[src/rtl/i2s_dac_tx.sv]
// -----------------------------------------------------------------------------
// i2s_dac_tx
//   I2S (Philips) master transmitter feeding the WM8731 DAC input. Accepts
//   stereo pairs from the FIR stage over valid/ready, parks one pair in a
//   holding register, and shifts each frame out MSB first with the standard
//   one-BCLK delay after the DACLRC edge. BCLK and DACLRC are derived from
//   clk_i by integer division.
//
// Parameters
//   DATA_W   sample width per channel (two's complement, passed bit-exact)
//   SLOT_W   BCLK periods per channel slot (SLOT_W >= DATA_W)
//   BCLK_DIV clk_i cycles per BCLK half-period (BCLK_DIV >= 2)
//
// Ports
//   clk_i, rst_ni       system clock, async active-low reset
//   en_i                serializer enable (holding register unaffected)
//   l_data_i, r_data_i  stereo sample pair
//   valid_i, ready_o    pair handshake; ready_o = holding register empty
//   bclk_o, lrck_o      bit clock / DACLRC (0 = left, 1 = right)
//   dacdat_o            serial data, changes on BCLK falling edges only
//   underrun_o          1-cycle pulse when a frame starts with no pair held
// -----------------------------------------------------------------------------
module i2s_dac_tx #(
  parameter int DATA_W   = 16,
  parameter int SLOT_W   = 16,
  parameter int BCLK_DIV = 4
) (
  input  logic              clk_i,
  input  logic              rst_ni,
  input  logic              en_i,
  input  logic [DATA_W-1:0] l_data_i,
  input  logic [DATA_W-1:0] r_data_i,
  input  logic              valid_i,
  output logic              ready_o,
  output logic              bclk_o,
  output logic              lrck_o,
  output logic              dacdat_o,
  output logic              underrun_o
);

  localparam int FRAME_W = 2 * SLOT_W;
  localparam int DIV_W   = (BCLK_DIV > 2) ? $clog2(BCLK_DIV) : 1;
  localparam int BIT_W   = $clog2(FRAME_W);

  localparam logic [DIV_W-1:0] DIV_LAST = DIV_W'(BCLK_DIV - 1);
  localparam logic [BIT_W-1:0] BIT_LAST = BIT_W'(FRAME_W - 1);
  localparam logic [BIT_W-1:0] SLOT_B   = BIT_W'(SLOT_W);

  // Holding register
  logic [DATA_W-1:0] hold_l_q, hold_l_d;
  logic [DATA_W-1:0] hold_r_q, hold_r_d;
  logic              hold_full_q, hold_full_d;

  // Clock generation and framing
  logic [DIV_W-1:0]   div_cnt_q, div_cnt_d;
  logic               bclk_q, bclk_d;
  logic [BIT_W-1:0]   bit_cnt_q, bit_cnt_d;
  logic [FRAME_W-1:0] shift_q, shift_d;   // MSB is the next bit to emit
  logic               lrck_q, lrck_d;
  logic               dacdat_q, dacdat_d;
  logic               underrun_q, underrun_d;

  logic               wrap, fall_tick, transfer;
  logic [BIT_W-1:0]   bit_nxt;
  logic [SLOT_W-1:0]  slot_l, slot_r;

  // Left-justify each sample in its slot; trailing pad bits are zero.
  always_comb begin
    slot_l = '0;
    slot_r = '0;
    slot_l[SLOT_W-1 -: DATA_W] = hold_l_q;
    slot_r[SLOT_W-1 -: DATA_W] = hold_r_q;
  end

  assign wrap      = (div_cnt_q == DIV_LAST);
  assign fall_tick = wrap && bclk_q;
  assign bit_nxt   = (bit_cnt_q == BIT_LAST) ? '0 : bit_cnt_q + BIT_W'(1);
  // Only possible while empty, so it never collides with a frame-load clear.
  assign transfer  = valid_i && !hold_full_q;

  always_comb begin
    hold_l_d    = hold_l_q;
    hold_r_d    = hold_r_q;
    hold_full_d = hold_full_q;
    div_cnt_d   = div_cnt_q;
    bclk_d      = bclk_q;
    bit_cnt_d   = bit_cnt_q;
    shift_d     = shift_q;
    lrck_d      = lrck_q;
    dacdat_d    = dacdat_q;
    underrun_d  = 1'b0;

    if (transfer) begin
      hold_l_d    = l_data_i;
      hold_r_d    = r_data_i;
      hold_full_d = 1'b1;
    end

    if (!en_i) begin
      // Park everything in its post-reset state so re-enable replays the
      // exact reset timing; the held pair survives.
      div_cnt_d = '0;
      bclk_d    = 1'b0;
      bit_cnt_d = BIT_LAST;
      shift_d   = '0;
      lrck_d    = 1'b0;
      dacdat_d  = 1'b0;
    end else begin
      div_cnt_d = wrap ? '0 : div_cnt_q + DIV_W'(1);
      if (wrap) bclk_d = !bclk_q;

      if (fall_tick) begin
        bit_cnt_d = bit_nxt;
        lrck_d    = (bit_nxt >= SLOT_B);
        // Emitting the shifter MSB before loading gives the one-BCLK delay:
        // at bit 0 the last bit of the previous frame goes out.
        dacdat_d  = shift_q[FRAME_W-1];
        if (bit_nxt == '0) begin
          if (hold_full_q) begin
            shift_d     = {slot_l, slot_r};
            hold_full_d = 1'b0;
          end else begin
            shift_d     = '0;
            underrun_d  = 1'b1;
          end
        end else begin
          shift_d = {shift_q[FRAME_W-2:0], 1'b0};
        end
      end
    end
  end

  always_ff @(posedge clk_i or negedge rst_ni) begin
    if (!rst_ni) begin
      hold_l_q    <= '0;
      hold_r_q    <= '0;
      hold_full_q <= 1'b0;
      div_cnt_q   <= '0;
      bclk_q      <= 1'b0;
      bit_cnt_q   <= BIT_LAST;
      shift_q     <= '0;
      lrck_q      <= 1'b0;
      dacdat_q    <= 1'b0;
      underrun_q  <= 1'b0;
    end else begin
      hold_l_q    <= hold_l_d;
      hold_r_q    <= hold_r_d;
      hold_full_q <= hold_full_d;
      div_cnt_q   <= div_cnt_d;
      bclk_q      <= bclk_d;
      bit_cnt_q   <= bit_cnt_d;
      shift_q     <= shift_d;
      lrck_q      <= lrck_d;
      dacdat_q    <= dacdat_d;
      underrun_q  <= underrun_d;
    end
  end

  assign ready_o    = !hold_full_q;
  assign bclk_o     = bclk_q;
  assign lrck_o     = lrck_q;
  assign dacdat_o   = dacdat_q;
  assign underrun_o = underrun_q;

endmodule
[config.mk]
export PLATFORM = asap7
export DESIGN_NAME = i2s_dac_tx
export DESIGN_NICKNAME = d
export VERILOG_FILES = /design/src/rtl/i2s_dac_tx.sv
export SDC_FILE = /design/constraint.sdc
export NUM_CORES = 1
export LEC_CHECK = 0
export BUFFER_PORTS_ARGS = -buffer_cell BUFx3_ASAP7_75t_R
export CORE_ASPECT_RATIO = 0.6
export CORE_MARGIN = 1
export CORE_UTILIZATION = 40
export CORNER = TC
export DETAILED_ROUTE_END_ITERATION = 7
export GPL_TIMING_DRIVEN = 0
export MAX_ROUTING_LAYER = M5
export SLEW_MARGIN = 20
export SYNTH_ARGS = -nofsm -noshare
export SYNTH_HDL_FRONTEND = slang
export SYNTH_SLANG_ARGS = --single-unit
[constraint.sdc]
# times in ps, capacitances in fF
create_clock -name clk_i -period 280 [get_ports clk_i]
set_clock_uncertainty 15 [all_clocks]
set_input_delay 56 -clock clk_i [delete_from_list [all_inputs] [get_ports clk_i]]
set_output_delay 56 -clock clk_i [all_outputs]
set_load 10 [all_outputs]
-- Word level (Yosys, flattened, before mapping)
Index checks and enable logic that the tools add are counted.
- input bits: 36
- register bits: 76
- output and inout port bits: 5
- word-level logic and storage cells: 46
- reduce and logical (&&, ||, !) cells: 5
- equality and inequality tests: 4
- add/sub/neg operators: 2
- $lt $le $gt $ge: 1
- muxes and demuxes: 24
- operators by type and width (cell ; number):
    2-to-1 mux 32 bit ; 4
    2-to-1 mux 1 bit ; 15
    2-to-1 mux 5 bit ; 3
    adder 5 x 1 -> 5 bit (second input constant) ; 1
    == test 5 bit (second input constant) ; 1
    >= comparator 5 bit (second input constant) ; 1
    zero test 5 bit ; 1
    2-to-1 mux 2 bit ; 2
    != test 2 x 1 -> 1 bit (second input constant) ; 2
    adder 2 x 1 -> 2 bit (second input constant) ; 1
    == test 2 bit (second input constant) ; 1
    logical AND 1 bit ; 2
    zero test 1 bit ; 2

-- Logic depth before layout (Yosys ltp)
Gate-level depths: netlist of the first run.
- depth after elaboration: 7
- gate-level depth with buffers: 6
- gate-level depth less buffers: 3

-- Worst setup path after synthesis of the first run
OpenSTA, ideal clock, no wires.
- kind: register to register
- start point: reg hold_full_q
- end point: reg hold_r_q[0]
- arrival time: 269.8 ps
- setup time: 18.8 ps
- buffers on the path: 3
- period minus slack after synthesis: 303.6 ps
- required time: 246.2 ps
- path slack: -23.6 ps
- cell stages (with the launch flop): 7
- cells stage by stage: DFFASRHQNx1 -> BUFx3 -> AND2x2 -> BUFx2 -> BUFx3 -> NAND2x1 -> OA21x2
- cells in the longest elaborated chain, start to end: 2
- ends and longest elaborated chain (what ; line ; RTL):
    from (decl) ; 52 ; logic hold_full_q, hold_full_d;
    from (signal assigned) ; 148 ; hold_full_q <= hold_full_d;
    zero test 1 bit ; 79 ; assign transfer = valid_i && !hold_full_q;
    logical AND 1 bit ; 79 ;
    to (signal assigned) ; 147 ; hold_r_q <= hold_r_d;
    to (decl) ; 51 ; logic [DATA_W-1:0] hold_r_q, hold_r_d;
Every way passes these cells.
A chain may end at the register's enable or synchronous reset.

-- Final worst setup path of the first run
- start point: reg bit_cnt_q[2]
- end point: reg shift_q[18]
- cells in the longest elaborated chain, start to end: 6
- elaborated cells between the ends (all ways): 7
- those cells by class: 1 x add/sub; 1 x eq/ne; 4 x mux; 1 x reduce/logical
- ends and longest elaborated chain (what ; line ; RTL):
    from (decl) ; 57 ; logic [BIT_W-1:0] bit_cnt_q, bit_cnt_d;
    from (signal assigned) ; 151 ; bit_cnt_q <= bit_cnt_d;
    adder 5 x 1 -> 5 bit or == test 5 bit (tied branches) ; 77 ; assign bit_nxt = (bit_cnt_q == BIT_LAST) ? '0 : bit_cnt_q + BIT_W'(1);
    2-to-1 mux 5 bit (*) ; 77 ;
    zero test 5 bit (*) ; 118 ; if (bit_nxt == '0) begin
    2-to-1 mux 32 bit (*) ; 118 ;
    2-to-1 mux 32 bit (*) ; 112 ; if (fall_tick) begin
    2-to-1 mux 32 bit (*) ; 99 ; if (!en_i) begin
    to (signal assigned) ; 152 ; shift_q <= shift_d;
    to (decl) ; 58 ; logic [FRAME_W-1:0] shift_q, shift_d;
Mark *: on every way between the ends. The rest lies on a longest branch, timed or not. The select of a mux whose other input is x is not followed.

==> results of run 1 <==
==> critical path, stage by stage, from the launching register on <==
cell	delay, ps
DFFASRHQNx1	74
OR5x1	57
BUFx6f	25
BUFx3	34
NOR3x1	19
AO221x1	29
==> cell families (layout without fill, tap and decap cells) <==
logic type / Yosys count / after routing / synth area share
other: 1 / 76 / 0.0008017
flip-flops: 76 / 76 / 0.5281
buffers and inverters: 67 / 164 / 0.07483
XOR/XNOR: 3 / 3 / 0.008819
AO/OA/AOI/OAI: 74 / 74 / 0.1579
AND/OR/NAND/NOR: 116 / 116 / 0.2296
==> through the flow <==
step	total power (µW)	cells	util
2_1_floorplan	409.7	412	-
3_3_place_gp	437.7	517	0.4739
3_5_place_dp	439.4	517	0.4739
4_1_cts	667.0	565	0.5056
5_1_grt	690.6	575	0.5153
6_report	665.9	575	0.5153
==> area by class of cell <==
cell class	count	area, µm²	share of cell area
multi-input cells	193	21.62	0.3137
repair buffers	82	7.115	0.1032
tie cells	76	3.324	0.04823
plain buffers	26	2.508	0.03639
inverters	41	1.793	0.02602
flip-flops and latches	76	28.81	0.4180
well taps	66	1.925	0.02792
clock buffers	15	1.823	0.02644
==> cell usage in the layout, fill, tap and decap left out, types with 2 or more instances in the layout <==
cell type    count
BUFx10           2
XNOR2x2          2
AO21x1          34
AND3x1           2
BUFx4f           3
OR4x1            2
BUFx3           47
NAND2x1          5
NOR3x1          31
OR5x1            2
OR3x1            2
BUFx8            2
TIEHIx1         76
INVx1           41
BUFx2           52
AO32x1           2
BUFx6f           6
BUFx4            9
NOR2x1          34
BUFx16f          2
DFFASRHQNx1     76
AND2x2          35
OAI21x1          3
OA21x2           2
AO221x1         31
OR2x2            2
==> sequential cells by signal (all words and copies together), names as in the netlist <==
name and flops:
bclk_o 1, bit_cnt_q 5, dacdat_o 1, div_cnt_q 2
hold_full_q 1, hold_l_q 16, hold_r_q 16, lrck_o 1
shift_q 32, underrun_o 1
==> layer usage <==
| metal | share of wire | GRT usage | wire length [µm] |
|---|---|---|---|
| M5 | 0.021 | 0.01449 | 22 |
| M3 | 0.46 | 0.1246 | 467 |
| M4 | 0.063 | 0.02339 | 64 |
| M6 | 0 | - | 0 |
| M2 | 0.46 | 0.1791 | 471 |
| M7 | 0 | - | 0 |
==> report_power, final <==
| group | switching (µW) | internal (µW) | total [µW] |
|---|---|---|---|
| Clock | 104 | 118 | 223 |
| Sequential | 36.5 | 278 | 314 |
| Combinational | 56.4 | 72.8 | 129 |
| Total | 197 | 469 | 666 |
==> worst paths after layout <==
| check | from | to | cells after the start |
|---|---|---|---|
| max | bit_cnt_q[2] | shift_q[18] | 5 |
| min | rst_ni | bit_cnt_q[3] | 3 |
| max reg2reg | bit_cnt_q[2] | shift_q[18] | 5 |
| min reg2reg | shift_q[0] | shift_q[0] | 2 |
| max in group asynchronous | rst_ni | bit_cnt_q[1] | 4 |
| min in group clk_i | r_data_i[0] | hold_r_q[0] | 4 |
==> what timing repair did <==
| action | 4_1_cts | 5_1_grt |
|---|---|---|
| setup buffers | 0 | 5 |
| setup endpoints to repair | 0 | 29 |
| hold endpoints to repair | 34 | 14 |
| hold buffers | 33 | 3 |
==> metrics.txt, run 1 <==
gpl congestion=0.5992; Sum Neg Setup Slack=0 ps; power per cell area=9662 mW/mm²; CP Class=register to register; core area=133.8 µm²; worst endpoint required time=310 ps; WL per Instance=1.781 µm; distinct cell type count after synthesis=25; CTS Buffer Depth=2; Setup Viol. Count Final=0; reg2reg setup slack=4 ps; CP arrival=306 ps; Fin. Hold Viols=0; Clk pin slew, worst setup/hold paths=23 ps; total CTS buffers=9; status=finished, final reports clean; drt initial violations=110; Tcrit/Tclk final=0.9857; Fin Hold WS=3.561 ps; fillers=710; Remaining DRCs=0; Synth-to-Final Area Change=26.32%; TritonCTS clock tree=done; Worst Setup End Kind=register; Die H=11.05 µm; synth warn=1; Pre-antenna DRT Iters=4; post-route ant nets=0; insertion delay to the later sink of the worst-skew pair=62 ps; dpl hpwl=681.9 µm; Place WS=4.432 ps; Initial Utilization=0.4079; Vias/cell=6.322; vias in the first global route=3,443; largest net degree at the start of global routing=77; total gr overflow=0; Mean Syn Cell Area=0.1619 µm²; die width=17.08 µm; synthesized instance count=337; peak supply drop=0.002709 V; row cnt=33; clock sink count=76; async set-reset flop share out of synthesis=1.000; RSZ-0062 raised after global routing=true; netlist area before placement=54.56 µm²; Ports=41; via count=3,635; most frequent cells after synthesis=DFFASRHQNx1, INVx1, AND2x2; Total Die Area=188.6 µm²; LEAKAGE=0.04945 µW; worst min-delay path class=primary input to asynchronous set/reset pin; final setup margin=4.005 ps; maximum clock rate=3623 MHz; ys flop type=DFFASRHQNx1; layout cell share with drive strength beyond 1=0.3301; antenna cells=0; Global Route Usage Sum=0.09006; dominant cells by area after synthesis=DFFASRHQNx1, NOR3x1, AO221x1; Slew Viols, Final=0; Final Critical Period=276.0 ps; first-pass GRT wire length=1.678 mm; Max-Cap Viols=0; most common cell in the netlist=DFFASRHQNx1; PortBufs=39; CTS H-tree depth=3; Net count, final=541; post-synth top area cell=DFFASRHQNx1; Synth Register Bits=76; worst-path fanout max=10; post-CTS sizing=0; root buf cell=BUFx4; final WL=1.024 mm; Slew HR=0.7769; Critical Path Start Type=register; placed inst area=63.39 µm²; Yosys top cell area share=0.5281; sequential area share after synthesis=0.5281; Final Cell Area=68.92 µm²; Worst Max-Slew Pin Slew=71.38 ps
No activity file was read; power rests on OpenSTA's default activity.
==> run 2: changes to the inputs <==
--- a/config.mk
+++ b/config.mk
@@ -6,7 +6,6 @@
 export NUM_CORES = 1
 export LEC_CHECK = 0
 export BUFFER_PORTS_ARGS = -buffer_cell BUFx3_ASAP7_75t_R
-export CORE_ASPECT_RATIO = 0.6
 export CORE_MARGIN = 1
 export CORE_UTILIZATION = 40
 export CORNER = TC
==> run 2 against run 1 <==
Net effect: non-clock buffer count decreased by 2; global-route usage increased by 0.25 points; critical path depth unchanged; via count decreased by 0.55%; hold slack improved by 2.1 ps; combinational power about the same; fmax increased by 1.4%; die area decreased by 0.82%; flip-flop and latch count unchanged; clock power decreased by 3%; final cell count increased by 3.0%.
==> metrics.txt, run 2 (synthesis results as in run 1) <==
net switching power figure=196.1 µW (-0.57%); final WL=1.000 mm (-2.3%); P_int=463.6 µW (-1.1%); Vias/cell=6.106 (-3.4%); worst-path fanout max=10 (unchanged); Ports=41 (unchanged); RSZ-0062 raised after global routing=false; Max-Cap Viols=0 (unchanged); worst min-delay path class=primary input to asynchronous set/reset pin; row cnt=42 (+27%); Net count, final=539 (-0.37%); post-CTS sizing=0 (unchanged); peak supply drop=0.002852 V (+5.3%); status=finished, final reports clean; Worst Setup End Kind=register; wl on M2=406 µm (-14%); WL per Instance=1.689 µm (-5.1%); CTS Buffer Depth=2 (unchanged); clock sink count=76 (unchanged); CTS H-tree depth=3 (unchanged); placed inst area=63.92 µm² (+0.83%); CP Class=register to register; Remaining DRCs=0 (unchanged); CP arrival=302 ps (-5 ps); core area=131.7 µm² (-1.6%); gpl congestion=0.5444 (-9.1%); M3 Track Usage GR=0.1433 (+0.01870); Slew Viols, Final=0 (unchanged); first-pass GRT wire length=1.668 mm (-0.60%); vias in the first global route=3,549 (+3.1%); TritonCTS clock tree=done; Sum Neg Setup Slack=0 ps (unchanged); insertion delay to the later sink of the worst-skew pair=62 ps (about the same); power per cell area=9526 mW/mm² (-1.4%); Die H=13.68 µm (+24%); Worst Max-Slew Pin Slew=72.75 ps (+1.372 ps); largest net degree at the start of global routing=77 (unchanged); Reg with most FFs=shift_q; Clk pin slew, worst setup/hold paths=23 ps (about the same); root buf cell=BUFx4; M2 Usage GRT=0.1600 (-0.01909); maximum clock rate=3674 MHz (+1.4%); most frequent cells in the layout=DFFASRHQNx1, TIEHIx1, BUFx2, BUFx3, INVx1; switching share of power=0.2972 (+0.001072); Setup Viol. Count Final=0 (unchanged); post-route ant nets=0 (unchanged); WL M4=52 µm (-19%); PortBufs=39 (unchanged); drt initial violations=109 (-0.91%); Slew HR=0.7726 (-0.004286); Largest register FFs=32 (unchanged); Synth-to-Final Area Change=26.94%; Final Cell Area=69.26 µm² (+0.49%); via count=3,615 (-0.55%); antenna cells=0 (unchanged); Routed M3 length=503 µm (+7.7%); Clk pwr share=0.328 (-0.006); Reg power frac=0.476 (+0.004); LEAKAGE=0.04908 µW (-0.75%); Global Route Usage Sum=0.09257 (+0.002511); Pre-antenna DRT Iters=4 (unchanged); Fin. Hold Viols=0 (unchanged); Tcrit/Tclk final=0.9720 (-0.01371); Gate power share=0.196 (+0.002); Total Die Area=187.1 µm² (-0.82%); Final Critical Period=272.2 ps (-3.838 ps); global route hottest layer=M2; total gr overflow=0 (unchanged); die width=13.68 µm (-20%); Initial Utilization=0.4144 (+0.006506); Critical Path Start Type=register; worst endpoint required time=309 ps (about the same); layout cell share with drive strength beyond 1=0.3287 (-0.001319); GR Util M4=0.01610 (-0.007289); total CTS buffers=9 (unchanged); Largest regs=shift_q (32), hold_l_q (16), hold_r_q (16); dpl hpwl=664.8 µm (-2.5%)
run 2: changes by cell type in the layout (fill, tap and decap cells not counted):
cell,previous run,this run
BUFx8,2,1
BUFx2,52,53
BUFx3,47,46
run 2: critical path, stage by stage (launching register included):
cell and delay [ps]:
DFFASRHQNx1 77, OR5x1 49, BUFx6f 24, BUFx3 35, NOR3x1 20, AO221x1 29
run 2: metrics by stage:
stage               total power, µW  hold WS (ps)  setup slack [ps]  instances    util
finish                        659.7         5.642             7.843        592  0.5260
global route                  685.1         4.292             1.971        592  0.5260
CTS                           662.5         4.675             4.108        584  0.5174
detailed placement            438.9         53.18             5.795        535  0.4855
global placement              438.0         53.00             8.153        535  0.4855
floorplan                     409.7         14.33            0.1521        412       -
run 2: power by group through the flow:
stage | Clock [µW] | Combinational, µW | Sequential (µW)
4_1_cts | 222 | 126 | 315
3_5_place_dp | 0 | 117 | 322
2_1_floorplan | 0 | 92.6 | 317
6_report | 217 | 129 | 314
3_3_place_gp | 0 | 117 | 321
5_1_grt | 231 | 138 | 316
run 2: timing repair:
action / in CTS / in global routing
endpoints found under the hold margin: 34 / 6
setup buffers: 0 / 4
endpoints found under the setup margin: 0 / 10
hold buffers: 33 / 2
run 2: final timing paths:
kind	start	end	slack, ps	depth (start not counted)
worst max-delay path	bit_cnt_q[4]	shift_q[24]	8	5
worst min-delay path	rst_ni	hold_r_q[3]	6	3
worst max register to register	bit_cnt_q[4]	shift_q[24]	8	5
worst min register to register	shift_q[0]	shift_q[0]	53	2
max in group asynchronous	rst_ni	bit_cnt_q[1]	206	3
min in group clk_i	r_data_i[0]	hold_r_q[0]	6	4
run 2: area by class of cell:
class / count / area [µm²]
tap: 84 / 2.449
inverter: 41 / 1.793
buffer: 26 / 2.508
tie: 76 / 3.324
clock buffer: 16 / 1.793
multi-input combinational: 193 / 21.62
timing repair buffer: 80 / 6.955
sequential: 76 / 28.81
fill: 720 / 62.40
run 2: metal layers:
metal  vias to the layer above  share of wire
M1                        1391              -
M2                        2031           0.41
M3                         155           0.50
M4                          38          0.052
M5                           0          0.038
M6                           0              0
M7                           -              0
==> run 3: changes to the inputs <==
--- a/config.mk
+++ b/config.mk
@@ -10,7 +10,7 @@
 export CORE_UTILIZATION = 40
 export CORNER = TC
 export DETAILED_ROUTE_END_ITERATION = 7
-export GPL_TIMING_DRIVEN = 0
+export GPL_TIMING_DRIVEN = 1
 export MAX_ROUTING_LAYER = M5
 export SLEW_MARGIN = 20
 export SYNTH_ARGS = -nofsm -noshare
==> run 3 against run 2 <==
Net effect: first-iteration DRC count decreased by 2.8%; worst setup slack improved by 4.0 ps; fmax increased by 1.5%; via count decreased by 3.2%; sequential share of layout area increased by 0.71 points.
==> metrics.txt, run 3 (synthesis results as in run 1) <==
post-route ant nets=0 (unchanged); status=finished, final reports clean; Setup Viol. Count Final=0 (unchanged); row cnt=42 (unchanged); via count=3,500 (-3.2%); largest net degree at the start of global routing=37 (-52%); layout cell share with drive strength beyond 1=0.3125 (-0.01624); Largest regs=shift_q (32), hold_l_q (16), hold_r_q (16); Total Power Consumption=655.6 µW (-0.62%); reg2reg path depth=4 (-1); die width=13.68 µm (unchanged); peak supply drop=0.003023 V (+6.0%); vias in the first global route=3,528 (-0.59%); WL M4=49 µm (-5.8%); Routed M3 length=467 µm (-7.2%); antenna cells=0 (unchanged); Largest register FFs=32 (unchanged); CTS Buffer Depth=2 (unchanged); worst-path fanout max=4 (-6); Reg power frac=0.480 (+0.004); total gr overflow=0 (unchanged); total CTS buffers=9 (unchanged); Critical Path Start Type=register; final setup margin=11.84 ps (+3.997 ps); Fin. Hold Viols=0 (unchanged); r2r startpoint=bit_cnt_q[3]; wl on M2=395 µm (-2.7%); Total Die Area=187.1 µm² (unchanged); Net count, final=527 (-2.2%); Pre-antenna DRT Iters=4 (unchanged); drt initial violations=106 (-2.8%); Top Layer Used=M5; P_int=452.4 µW (-2.4%); Worst R2R End=shift_q[18]; maximum clock rate=3729 MHz (+1.5%); Vias/cell=6.034 (-1.2%); Slew HR=0.5882 (-0.1845); Max-Cap Viols=0 (unchanged); CP Class=register to output port; Synth-to-Final Area Change=24.80%; Worst Setup End Kind=output port; power per cell area=9629 mW/mm² (+1.1%); Multi-input gate area=21.62 µm² (unchanged); Global Route Usage Sum=0.08897 (-0.003597); CP arrival=197 ps (-104 ps); Gate power share=0.193 (-0.003); Clk pwr share=0.327 (about the same); fillers=696 (-3.3%); worst min-delay path class=primary input to asynchronous set/reset pin; final WL=956 µm (-4.4%); worst endpoint required time=209 ps (-100 ps); Worst Max-Slew Pin Slew=131.8 ps (+59.03 ps); gpl congestion=0.5446 (about the same); Clk pin slew, worst setup/hold paths=24 ps (+2 ps); CTS H-tree depth=3 (unchanged); Place WS=24.00 ps (+18.21 ps); switching share of power=0.3100 (+0.01276); net switching power figure=203.2 µW (+3.6%); Final Critical Period=268.2 ps (-3.997 ps); Ports=41 (unchanged); Reg with most FFs=shift_q; core area=131.7 µm² (unchanged); clock sink count=76 (unchanged); PortBufs=40 (+2.6%); root buf cell=BUFx4; LEAKAGE=0.04726 µW (-3.7%); Initial Utilization=0.4144 (unchanged); RSZ-0062 raised after global routing=false; Sum Neg Setup Slack=0 ps (unchanged); Die H=13.68 µm (unchanged); insertion delay to the later sink of the worst-skew pair=64 ps (+2 ps); Tcrit/Tclk final=0.9577 (-0.01428); most frequent cells in the layout=DFFASRHQNx1, TIEHIx1, BUFx3, INVx1; reg2reg setup slack=21 ps (+13 ps); Sequential Area=28.81 µm² (unchanged); Slew Viols, Final=0 (unchanged); dpl hpwl=613.4 µm (-7.7%); WL per Instance=1.648 µm (-2.4%); Remaining DRCs=0 (unchanged); first-pass GRT wire length=1.617 mm (-3.1%); TritonCTS clock tree=done
## run 3: cell count changes in the layout (fill, tap and decap cells not counted), sizes merged
cell,before,now
BUF,122,107
INV,41,44
## run 3: critical path: stages, from the launching register on
cell and delay [ps]:
DFFASRHQNx1 74, INVx1 25, BUFx3 35
## run 3: through the flow
| step | hold WS [ps] | instances | utilization | cell area [µm²] |
|---|---|---|---|---|
| 4_1_cts | 2.033 | 578 | 0.5158 | 67.91 |
| 3_3_place_gp | 54.46 | 526 | 0.4813 | 63.36 |
| 6_report | 5.035 | 580 | 0.5172 | 68.09 |
| 2_1_floorplan | 14.33 | 412 | - | 58.06 |
| 3_5_place_dp | 54.91 | 526 | 0.4813 | 63.36 |
| 5_1_grt | 2.247 | 580 | 0.5172 | 68.09 |
## run 3: repair_timing
item | 4_1_cts | 5_1_grt
endpoints found under the hold margin | 64 | 0
gates resized for setup | 4 | 0
cloned | 1 | 0
setup buffers | 1 | 2
hold buffers | 34 | 0
setup endpoints to repair | 1 | 1
## run 3: cell type report
cell class	count	area share
Clock buffer	13	0.02270
Tap cell	84	0.03597
Sequential cell	76	0.4231
Clock inverter	3	0.003212
Inverter	41	0.02634
Timing Repair Buffer	94	0.1223
Tie cell	76	0.04882
Multi-Input combinational cell	193	0.3176
## run 3: per-layer routing
metal  global-route usage  up-vias
M7                      -        -
M6                      -        0
M5                0.02729        0
M4                0.02111       39
M3                 0.1336      119
M2                 0.1539     1975
M1                      -     1367
## run 3: power by group through the flow
stage               registers, µW  logic, µW  clock network [µW]
finish                        315        126                 214
global route                  317        135                 228
CTS                           315        126                 218
detailed placement            323        117                   0
global placement              323        116                   0
floorplan                     317       92.6                   0
## run 3: worst max-delay path by stage
stage	startpoint	to	slack [ps]	cells after the start
3_3_place_gp	bit_cnt_q[3]	shift_q[24]	28	4
6_report	bclk_o	bclk_o	12	2
5_1_grt	bclk_o	bclk_o	0.7	2
4_1_cts	hold_full_q	ready_o	0.5	2
2_1_floorplan	hold_full_q	hold_r_q[0]	0.2	6
3_5_place_dp	bit_cnt_q[3]	shift_q[11]	24	4
